<file path="config.mk">
export PLATFORM = ihp-sg13g2
export DESIGN_NAME = queue_arbiter
export DESIGN_NICKNAME = d
export VERILOG_FILES = /design/src/rtl/queue_arbiter.sv
export SDC_FILE = /design/constraint.sdc
export NUM_CORES = 1
export LEC_CHECK = 0
export BUFFER_PORTS_ARGS = -buffer_cell sg13g2_buf_2
export CORE_MARGIN = 20
export CORE_UTILIZATION = 54
export DETAILED_ROUTE_END_ITERATION = 7
export GPL_ROUTABILITY_DRIVEN = 0
export GPL_TIMING_DRIVEN = 0
export HOLD_SLACK_MARGIN = 0.02
export PLACE_DENSITY = 0.78
export SETUP_SLACK_MARGIN = 0.05
export SYNTH_ARGS = -nofsm -noshare
export SYNTH_HDL_FRONTEND = slang
export SYNTH_SLANG_ARGS = --single-unit
</file>
<file path="constraint.sdc">
create_clock -name clk -period 1.3 [get_ports clk]
set_clock_uncertainty 0.1 [all_clocks]
set_input_delay 0.13 -clock clk [delete_from_list [all_inputs] [get_ports clk]]
set_output_delay 0.13 -clock clk [all_outputs]
set_load 0.03 [all_outputs]
</file>
<file path="src/rtl/queue_arbiter.sv">
// queue_arbiter: four-requester round-robin push arbiter in front of a
// 16-entry ring-buffer FIFO with a single registered pop port.
module queue_arbiter #(
  parameter int DW   = 8,
  parameter int NREQ = 4
) (
  input  logic                 clk,
  input  logic                 rst,
  input  logic [NREQ-1:0]      push_req,
  input  logic [NREQ*DW-1:0]   push_data,
  output logic [NREQ-1:0]      push_gnt,
  input  logic                 pop,
  output logic [DW-1:0]        pop_data,
  output logic                 pop_valid,
  output logic [4:0]           size,
  output logic [15:0]          valid,
  output logic                 full,
  output logic                 empty
);

  logic [DW-1:0] mem [16];
  logic [3:0]    front;
  logic [4:0]    cnt;
  logic [1:0]    last;

  logic [NREQ-1:0] gnt;
  logic [1:0]      gidx;
  logic [1:0]      idx;
  logic            found;
  logic [DW-1:0]   wdata;
  logic            push_ok;
  logic            pop_ok;
  logic [3:0]      tail;
  logic [3:0]      off;

  // Round-robin search starting one past the last winner; gated off in reset or when full
  always_comb begin
    gnt   = '0;
    gidx  = last;
    idx   = '0;
    found = 1'b0;
    if (rst && (cnt != 5'd16)) begin
      for (int unsigned k = 1; k <= 4; k++) begin
        idx = last + 2'(k);
        if (!found && push_req[idx]) begin
          found    = 1'b1;
          gnt[idx] = 1'b1;
          gidx     = idx;
        end
      end
    end
  end

  // Select the granted requester's entry
  always_comb begin
    wdata = '0;
    for (int unsigned i = 0; i < 4; i++) begin
      if (gnt[i]) begin
        wdata = push_data[i*DW +: DW];
      end
    end
  end

  assign push_gnt = gnt;
  assign push_ok  = |gnt;
  assign pop_ok   = pop && (cnt != 5'd0);
  assign tail     = front + cnt[3:0];

  // Storage write at the tail slot; contents are not cleared by reset
  always_ff @(posedge clk) begin
    if (push_ok) begin
      mem[tail] <= wdata;
    end
  end

  // Pointer, occupancy, arbitration history and registered pop output
  always_ff @(posedge clk or negedge rst) begin
    if (!rst) begin
      front     <= '0;
      cnt       <= '0;
      last      <= 2'd3;
      pop_valid <= 1'b0;
      pop_data  <= '0;
    end else begin
      pop_valid <= pop_ok;
      if (pop_ok) begin
        pop_data <= mem[front];
        front    <= front + 4'd1;
      end
      if (push_ok) begin
        last <= gidx;
      end
      case ({push_ok, pop_ok})
        2'b10:   cnt <= cnt + 5'd1;
        2'b01:   cnt <= cnt - 5'd1;
        default: cnt <= cnt;
      endcase
    end
  end

  // Slot i is live when its distance from front (mod 16) is below the count
  always_comb begin
    valid = '0;
    off   = '0;
    for (int unsigned i = 0; i < 16; i++) begin
      off      = 4'(i) - front;
      valid[i] = ({1'b0, off} < cnt);
    end
  end

  assign size  = cnt;
  assign full  = (cnt == 5'd16);
  assign empty = (cnt == 5'd0);

endmodule
</file>
Word-level counts from Yosys, hierarchy flattened
Memory sizes are Yosys's and may differ from the RTL's. A register that Yosys moved wholly into a read port is not among the register bits.
Index checks and enable logic that the tools add are counted.
{"block": "totals", "register_bits": 12, "ram_bits": 128, "in_bits": 39, "out_inout_bits": 36, "word_cells": 119, "n_memories": 1}
{"block": "classes", "addsub": 23, "magnitude_cmp": 24, "eq_ne": 4, "muxes": 40, "bitwise_logic": 4, "reduce_logical": 19}
{"name": "mem", "depth": 16, "width": 8, "read_ports": 1, "rd_ports_with_merged_regs": 1, "write_ports": 1, "line_no": "21", "text": "logic [DW-1:0] mem [16];"}
{"operator": "4-bit by 5-bit < comparator with 1-bit output", "count": 16}
{"operator": "4-bit two-way mux", "count": 8}
{"operator": "8-bit two-way mux", "count": 4}
{"operator": "4-bit subtractor, first input constant", "count": 8}
{"operator": "1-bit two-way mux", "count": 16}
{"operator": "3-bit by 4-bit subtractor with 4-bit output, first input constant", "count": 4}
{"operator": "2-bit by 3-bit < comparator with 1-bit output, second input constant", "count": 4}
{"operator": "4-bit OR", "count": 3}
{"operator": "5-bit case mux with 2 select lines", "count": 1}
{"operator": "1-bit logical AND", "count": 9}
{"operator": "1-bit binary-select mux with 2-bit select", "count": 4}
{"operator": "1-bit demux with 2-bit select", "count": 4}
{"operator": "2-bit by 1-bit greater-or-equal comparator with 1-bit output, second input constant", "count": 4}
{"operator": "1-bit by 4-bit subtractor with 4-bit output, first input constant", "count": 2}
{"operator": "2-bit by 4-bit subtractor with 4-bit output, first input constant", "count": 2}
{"operator": "2-bit two-way mux", "count": 3}
{"operator": "5-bit by 1-bit adder with 5-bit output, second input constant", "count": 1}
{"operator": "5-bit == test, second input constant", "count": 1}
{"operator": "5-bit logical NOT", "count": 1}
{"operator": "5-bit inequality test, second input constant", "count": 1}
{"operator": "5-bit nonzero test", "count": 1}
{"operator": "5-bit by 1-bit subtractor with 5-bit output, second input constant", "count": 1}
{"operator": "2-bit adder, second input constant", "count": 2}
{"operator": "4-bit by 1-bit adder with 4-bit output, second input constant", "count": 1}
{"operator": "10 further kinds", "count": 13}

Logic depth before layout (Yosys ltp)
Gate-level depths: netlist (run 1).
{"block": "logic_depth", "word_depth": 21, "mapped_depth": 10, "depth_no_buf": 6}

Least setup slack after synthesis (run 1)
No wires, ideal clock.
{"block": "synth_timing", "path_type": "register -> output", "startpoint": "reg cnt[0] (netlist: size[0])", "endpoint": "out valid[14]", "t_arrival_ps": 1305, "slack_ps": -235, "stages_incl_launch_ff": 8, "path_buffers": 2, "path_cell_list": "dfrbpq_1 -> buf_2 -> buf_2 -> nor2_1 -> a21o_1 -> a221oi_1 -> a21oi_1 -> o21ai_1"}
{"block": "synth_via", "elab_chain_len": 1}
{"element": "start: declaration", "line_no": "23", "text": "logic [4:0] cnt;"}
{"element": "start signal: assignment", "line_no": "94", "text": "2'b10: cnt <= cnt + 5'd1;"}
{"element": "start signal: assignment", "line_no": "95", "text": "2'b01: cnt <= cnt - 5'd1;"}
{"element": "start signal: assignment", "line_no": "96", "text": "default: cnt <= cnt;"}
{"element": "4-bit by 5-bit < comparator with 1-bit output", "line_no": "107", "text": "valid[i] = ({1'b0, off} < cnt);"}
{"element": "end: declaration", "line_no": "16", "text": "output logic [15:0] valid,"}
Every way passes these cells.

Worst setup path in the final report (run 1)
{"block": "layout_timing", "startpoint": "reg front[1]", "endpoint": "out valid[10]"}
{"block": "layout_via", "elab_chain_len": 2}
{"element": "start: declaration", "line_no": "22", "text": "logic [3:0] front;"}
{"element": "start signal: assignment", "line_no": "88", "text": "front <= front + 4'd1;"}
{"element": "4-bit subtractor", "line_no": "106", "text": "off = 4'(i) - front;"}
{"element": "4-bit by 5-bit < comparator with 1-bit output", "line_no": "107"}
Every way passes these cells.

==> results of run 1 <==
[cell type report]
cell class	count	area share [%]
Sequential cell	148	34.34
Clock buffer	49	7.113
Clock inverter	12	0.3089
Tie cell	128	4.393
Buffer	85	7.345
Timing Repair Buffer	190	11.88
Multi-Input combinational cell	490	34.04
Inverter	20	0.5834
[repair_timing]
action	4_1_cts	5_1_grt
pin swaps	23	35
hold endpoints to repair	8	0
hold buffers	3	0
setup endpoints to repair	170	170
setup buffers	33	29
resized for setup	149	66
[registers in the layout, summed over array words and instances (netlist names)]
name and cells:
last 2, front 4, pop_data 8, mem 128, size 5, pop_valid 1
[worst register-to-register path, stage delays in order (launching register included)]
cell	delay, ns
dfrbpq_2	0.19
buf_8	0.08
buf_16	0.07
buf_2	0.07
buf_8	0.07
buf_16	0.06
nor3_2	0.04
a221oi_1	0.19
buf_2	0.14
buf_2	0.09
buf_8	0.07
nand3_1	0.07
buf_4	0.12
nor2_2	0.07
buf_8	0.10
mux2_1	0.16
[power by group through the flow]
stage	registers (mW)	clock network [mW]	logic, mW
3_3_place_gp	9.53	0	9.86
2_1_floorplan	9.52	0	7.75
5_1_grt	9.68	5.56	14.1
3_5_place_dp	9.58	0	10.4
6_report	9.55	5.31	13.3
4_1_cts	9.54	5.33	12.2
[kinds of logic (layout without fill, tap and decap cells)]
logic type / after synthesis / in the layout / synth area share (%)
other cells: 1 / 128 / 0.04728
compound gates: 109 / 109 / 7.206
buf+inv: 107 / 356 / 7.341
flops: 148 / 148 / 47.24
simple gates: 169 / 169 / 9.540
xor+xnor: 25 / 25 / 2.364
mux: 187 / 187 / 26.27
[final timing paths]
path | slack (ns) | cells past startpoint | start | end
setup / recovery | -0.55 | 10 | front[1] | valid[10]
min in group clk | 0.10 | 5 | push_data[0] | mem[14][0]
hold reg to reg | 0.20 | 2 | pop_data[4] | pop_data[4]
hold / removal | 0.06 | 2 | rst | front[3]
setup reg to reg | -0.51 | 15 | size[2] | mem[15][4]
max in group asynchronous | 0.61 | 2 | rst | pop_data[2]
[routing by layer]
layer | share of wire (%) | global-route usage, % | routed length [um]
Metal4 | 6.0 | 0.2783 | 2065
Metal2 | 54 | 27.10 | 18470
Metal5 | 0.021 | 0 | 7
Metal3 | 40 | 15.05 | 13590
[cells in the final DEF (no fill, tap or decap), types with 7 or more instances in the layout]
cell type	n
nand3_1	7
xnor2_1	15
dfrbpq_1	142
nor2_2	24
buf_2	106
nand4_1	18
nand2_1	21
nor2_1	21
and2_1	19
buf_4	24
a21oi_1	9
a22oi_1	21
mux4_1	32
a21o_1	10
o21ai_1	50
buf_16	36
mux2_1	155
a21oi_2	11
buf_1	66
a221oi_1	8
buf_8	89
nand2b_1	8
nand2_2	12
inv_1	30
tiehi	128
or2_1	11
xor2_1	10
[stage by stage]
stage                     setup slack [ns]  util (%)  instance area (sq um)  power (mW)
after floorplan                    -0.1144         -                  16550       17.28
after global placement             -0.4581     63.02                  17210       19.40
after detailed placement            -1.404     64.51                  17610       19.94
after CTS                          -0.5153     74.91                  20460       27.08
after global routing               -0.6448     77.44                  21150       29.35
final                              -0.5536     77.44                  21150       28.16
==> results.json, run 1 <==
{
  "status": "finished, violations left",
  "violations": "fanout limit, setup timing",
  "cpPeakStageDelay_ns": 0.19,
  "fmax_mhz": 539.5,
  "clock_sinks": 148,
  "p_switching_mw": 8.252,
  "yosys.area.top_type_share_pct": 47.24,
  "crit_path_max_fanout": 7,
  "port-buffer-count": 72,
  "layout_min_cycle_time_ns": 1.854,
  "clk_pin_slew_ns": 0.03,
  "pwr-share-seq_pct": 33.9,
  "clockPowerShare_pct": 18.9,
  "ys_types": 30,
  "irDropWorstVdd_v": 0.02275,
  "internal-power_mw": 19.91,
  "drv_fanout": 1,
  "dp_hpwl_um": 23100,
  "grt_overflow_total": 0,
  "area_growth_pct": 37.77,
  "tns_ns": -79.09,
  "yosys_warnings": 1,
  "synthTopCellsByCount": "mux2_1, dfrbpq_1, o21ai_1",
  "postRouteWirelength_um": 34130,
  "rows": 43,
  "worstPathBufferInverterCount": 5,
  "synth_flop_cell": "dfrbpq_1",
  "grt_pass1_vias": 6822,
  "ant_nets": 0,
  "timing.final.ws_setup_ns": -0.5536,
  "die_w_um": 208.6,
  "root_buffer": "buf_8",
  "nets": 1151,
  "hold_viol": 0,
  "drv_slew": 0,
  "diodes": 0,
  "nFillCells": 1002,
  "grt_pass1_wl_um": 50180,
  "rsz0062_at_grt": "yes",
  "insertion_delay_ns": 0.37,
  "yosys_register_bits": 148,
  "path_cells": "buf_8, buf_16, buf_16, nand2_2, a21o_1, a221oi_1, buf_2, nand2_2, a22oi_1, buf_2",
  "dp.cells": 1001,
  "slew_headroom_pct": 84.45,
  "critPathKind": "reg2out",
  "syn_area_sq_mm": 0.01535,
  "drtIter0Drc": 406,
  "start_util_pct": 56.21,
  "worst_pin_slew_ns": 0.3898,
  "cp_slowest_cell": "dfrbpq_2",
  "period_share_pct": 142.6,
  "synth_area_per_cell_sq_um": 20.58,
  "wire_per_inst_um": 30.42,
  "drc": 0,
  "post-synth-top-count-cell": "mux2_1",
  "syn_inst": 746,
  "synth_area_leaders": "dfrbpq_1, mux2_1, mux4_1, o21ai_1, buf_8",
  "p_leak_nw": 602.1,
  "start_kind": "register",
  "tapCellCount": 0,
  "dr.pass1.iters": 4,
  "io_pins": 75,
  "grt_max_degree": 17,
  "maxCapViolCount": 0,
  "final_cells": 1122,
  "core_area_sq_mm": 0.02731,
  "swShare_pct": 29.30,
  "cp-end-kind": "output pin",
  "cts_made_buffers": 49,
  "critical_path_required_ns": 1.07,
  "holdCritPathClass": "in2async",
  "grt_antenna_before_repair": 0,
  "grt_usage_pct": 10.27,
  "crit_arrival_ns": 1.62,
  "cts_tree": "done",
  "powerDensity_mw_per_mm2": 1332,
  "comb_power_share_pct": 47.2,
  "clockBufferDepth": 3,
  "setup_viol": 170,
  "cp_top_family": "buffers and inverters",
  "die_y_um": 208.6,
  "yosysTopAreaCell": "dfrbpq_1",
  "vias_per_cell": 6.157,
  "multi_input_comb_area_sq_mm": 0.007198,
  "seq_area_frac_synth_pct": 47.24,
  "ctsHtreeMaxLevel": 5,
  "holdWs_ns": 0.06246,
  "drive_gt1_share_pct": 28.34,
  "die_area_sq_mm": 0.04351,
  "vias": 6908,
  "seq_area_sq_mm": 0.007261
}
(Power assumes the default switching activity.)
==> run 2, diff against run 1 <==
--- a/config.mk
+++ b/config.mk
@@ -7,12 +7,12 @@
 export LEC_CHECK = 0
 export BUFFER_PORTS_ARGS = -buffer_cell sg13g2_buf_2
 export CORE_MARGIN = 20
-export CORE_UTILIZATION = 54
+export CORE_UTILIZATION = 61
 export DETAILED_ROUTE_END_ITERATION = 7
 export GPL_ROUTABILITY_DRIVEN = 0
 export GPL_TIMING_DRIVEN = 0
 export HOLD_SLACK_MARGIN = 0.02
-export PLACE_DENSITY = 0.78
+export PLACE_DENSITY = 0.83
 export SETUP_SLACK_MARGIN = 0.05
 export SYNTH_ARGS = -nofsm -noshare
 export SYNTH_HDL_FRONTEND = slang
==> constraint.sdc (replaced) <==
create_clock -name clk -period 2.2 [get_ports clk]
set_clock_uncertainty 0.1 [all_clocks]
set_input_delay 0.22 -clock clk [delete_from_list [all_inputs] [get_ports clk]]
set_output_delay 0.22 -clock clk [all_outputs]
set_load 0.03 [all_outputs]
==> run 2 against run 1 <==
  * The run ends with fanout limit unresolved
  * Global-route usage grew 0.73 points
  * Clock power shrank 40%
  * Power shrank 46%
  * Combinational power shrank 52%
  * Critical endpoint is now valid[0]
  * Largest cell class unchanged
  * Highest routed layer unchanged
==> results.json, run 2 (synthesis results as in run 1) <==
{
  "postRouteWirelength_um": 32550,
  "maxCapViolCount": 0,
  "die_w_um": 198.6,
  "path_cells": "buf_8, buf_4, buf_2, buf_8, a21oi_1, a21o_1, a221oi_1, buf_2, nand2_1, a22oi_1, buf_2",
  "ctsHtreeMaxLevel": 5,
  "grt_overflow_total": 0,
  "grt_max_degree": 17,
  "layout_min_cycle_time_ns": 2.054,
  "ant_nets": 0,
  "grt_antenna_before_repair": 0,
  "wl_metal2_um": 16770,
  "cp_slowest_cell": "dfrbpq_2",
  "irDropWorstVdd_v": 0.01085,
  "fin_util_pct": 78.09,
  "status": "finished, violations left",
  "largest_reg_flops": 128,
  "drc": 0,
  "nets": 1099,
  "drive_gt1_share_pct": 20.65,
  "drv_slew": 0,
  "grt_pass1_vias": 6750,
  "cpPeakStageDelay_ns": 0.21,
  "setup_viol": 0,
  "holdCritPathClass": "in2reg",
  "rows": 41,
  "post_dp_cell_area_sq_mm": 0.01733,
  "top_register": "mem",
  "root_buffer": "buf_8",
  "cp-end-kind": "output pin",
  "clk_pin_slew_ns": 0.03,
  "ff2ff_setup_slack_ns": 0.22,
  "cts_made_buffers": 49,
  "holdWs_ns": 0.06204,
  "critPathKind": "reg2out",
  "area_growth_pct": 24.89,
  "slew_headroom_pct": 82.31,
  "tns_ns": 0,
  "grt_pass1_wl_um": 48590,
  "wl_metal4_um": 1937,
  "port-buffer-count": 72,
  "drtIter0Drc": 513,
  "die_area_sq_mm": 0.03945,
  "start_util_pct": 62.53,
  "drv_fanout": 1,
  "vias": 6722,
  "die_y_um": 198.6,
  "insertion_delay_ns": 0.37,
  "p_leak_nw": 498.2,
  "period_share_pct": 93.39,
  "core_area_sq_mm": 0.02455,
  "crit_path_max_fanout": 8,
  "fin_area_sq_mm": 0.01917,
  "p_total_mw": 15.13,
  "tapCellCount": 0,
  "cts_tree": "done",
  "start_kind": "register",
  "vias_per_cell": 6.282,
  "rsz0062_at_grt": "yes",
  "violations": "fanout limit",
  "worst_pin_slew_ns": 0.4436,
  "cp_top_family": "buffers and inverters",
  "worstPathBufferInverterCount": 6,
  "metal3_wirelength_um": 13790,
  "dp_hpwl_um": 23930,
  "io_pins": 75,
  "fmax_mhz": 486.7,
  "critical_path_required_ns": 1.88,
  "dr.pass1.iters": 4,
  "wire_per_inst_um": 30.42,
  "crit_arrival_ns": 1.73,
  "layout_commonest_cell": "mux2_1",
  "grt_usage_pct": 11.00,
  "clockBufferDepth": 3,
  "hold_viol": 0,
  "powerDensity_mw_per_mm2": 789.4,
  "clock_sinks": 148,
  "diodes": 0,
  "layout_common_cells": "mux2_1, dfrbpq_1, tiehi",
  "cp_common_cell": "buf_2",
  "nFillCells": 931
}
==> run 2: changes by cell type in the layout (fill, tap and decap cells not counted), moves of 7 or more <==
cell     change
buf_8       -36
nor2_1      +22
nor2_2      -22
buf_16      -20
buf_2       +19
nand2_1     +10
nand2_2     -10
a21oi_1      +8
a21oi_2      -8
buf_1        -7
==> run 2: power breakdown <==
part	switching, mW	internal [mW]
clock network	0.992	2.17
logic	3.18	3.15
registers	0.377	5.26
total	4.55	10.6
==> run 2: worst reg2reg max path: cells and delay by family, from the launching register on <==
kind / cells / stage delay (ns)
buf+inv: 7 / 0.91
simple gates: 2 / 0.33
compound gates: 2 / 0.20
flops: 1 / 0.17
mux: 1 / 0.15
==> run 2: worst paths after layout <==
path,end,from,cells past startpoint
min in group asynchronous,front[2],rst,2
hold / removal,size[3],pop,4
setup reg to reg,mem[4][2],last[0],12
setup / recovery,valid[0],size[1],11
max in group asynchronous,pop_data[6],rst,4
hold reg to reg,pop_data[6],pop_data[6],2
==> run 2: final cells by class <==
cell class	count	area [sq um]	area share (%)
buffer	87	1038	5.414
timing repair buffer	136	1274	6.644
multi-input combinational	490	7000	36.51
clock inverter	12	65.32	0.3407
clock buffer	49	1504	7.846
inverter	20	108.9	0.5679
sequential	148	7252	37.83
tie	128	929.0	4.846
==> run 2: metrics by stage <==
| step | instances | worst slack [ns] |
|---|---|---|
| 5_1_grt | 1070 | 0.03853 |
| 3_5_place_dp | 1001 | -0.3139 |
| 4_1_cts | 1066 | 0.03666 |
| 3_3_place_gp | 945 | 0.3793 |
| 2_1_floorplan | 873 | 0.5749 |
| 6_report | 1070 | 0.1455 |
==> run 2: what timing repair did <==
action / 4_1_cts / 5_1_grt
hold buffers: 1 / 0
setup buffers: 3 / 4
pin swaps: 3 / 6
endpoints found under the hold margin: 1 / 0
setup endpoints to repair: 12 / 104
resized for setup: 11 / 37
==> run 2: metal layers <==
| layer | vias to the layer above | part of all wire, % | global-route usage (%) |
|---|---|---|---|
| Metal1 | 3318 | - | - |
| Metal4 | 6 | 6.0 | 0.09077 |
| Metal2 | 3100 | 52 | 28.66 |
| Metal5 | - | 0.18 | 0 |
| Metal3 | 298 | 42 | 16.62 |
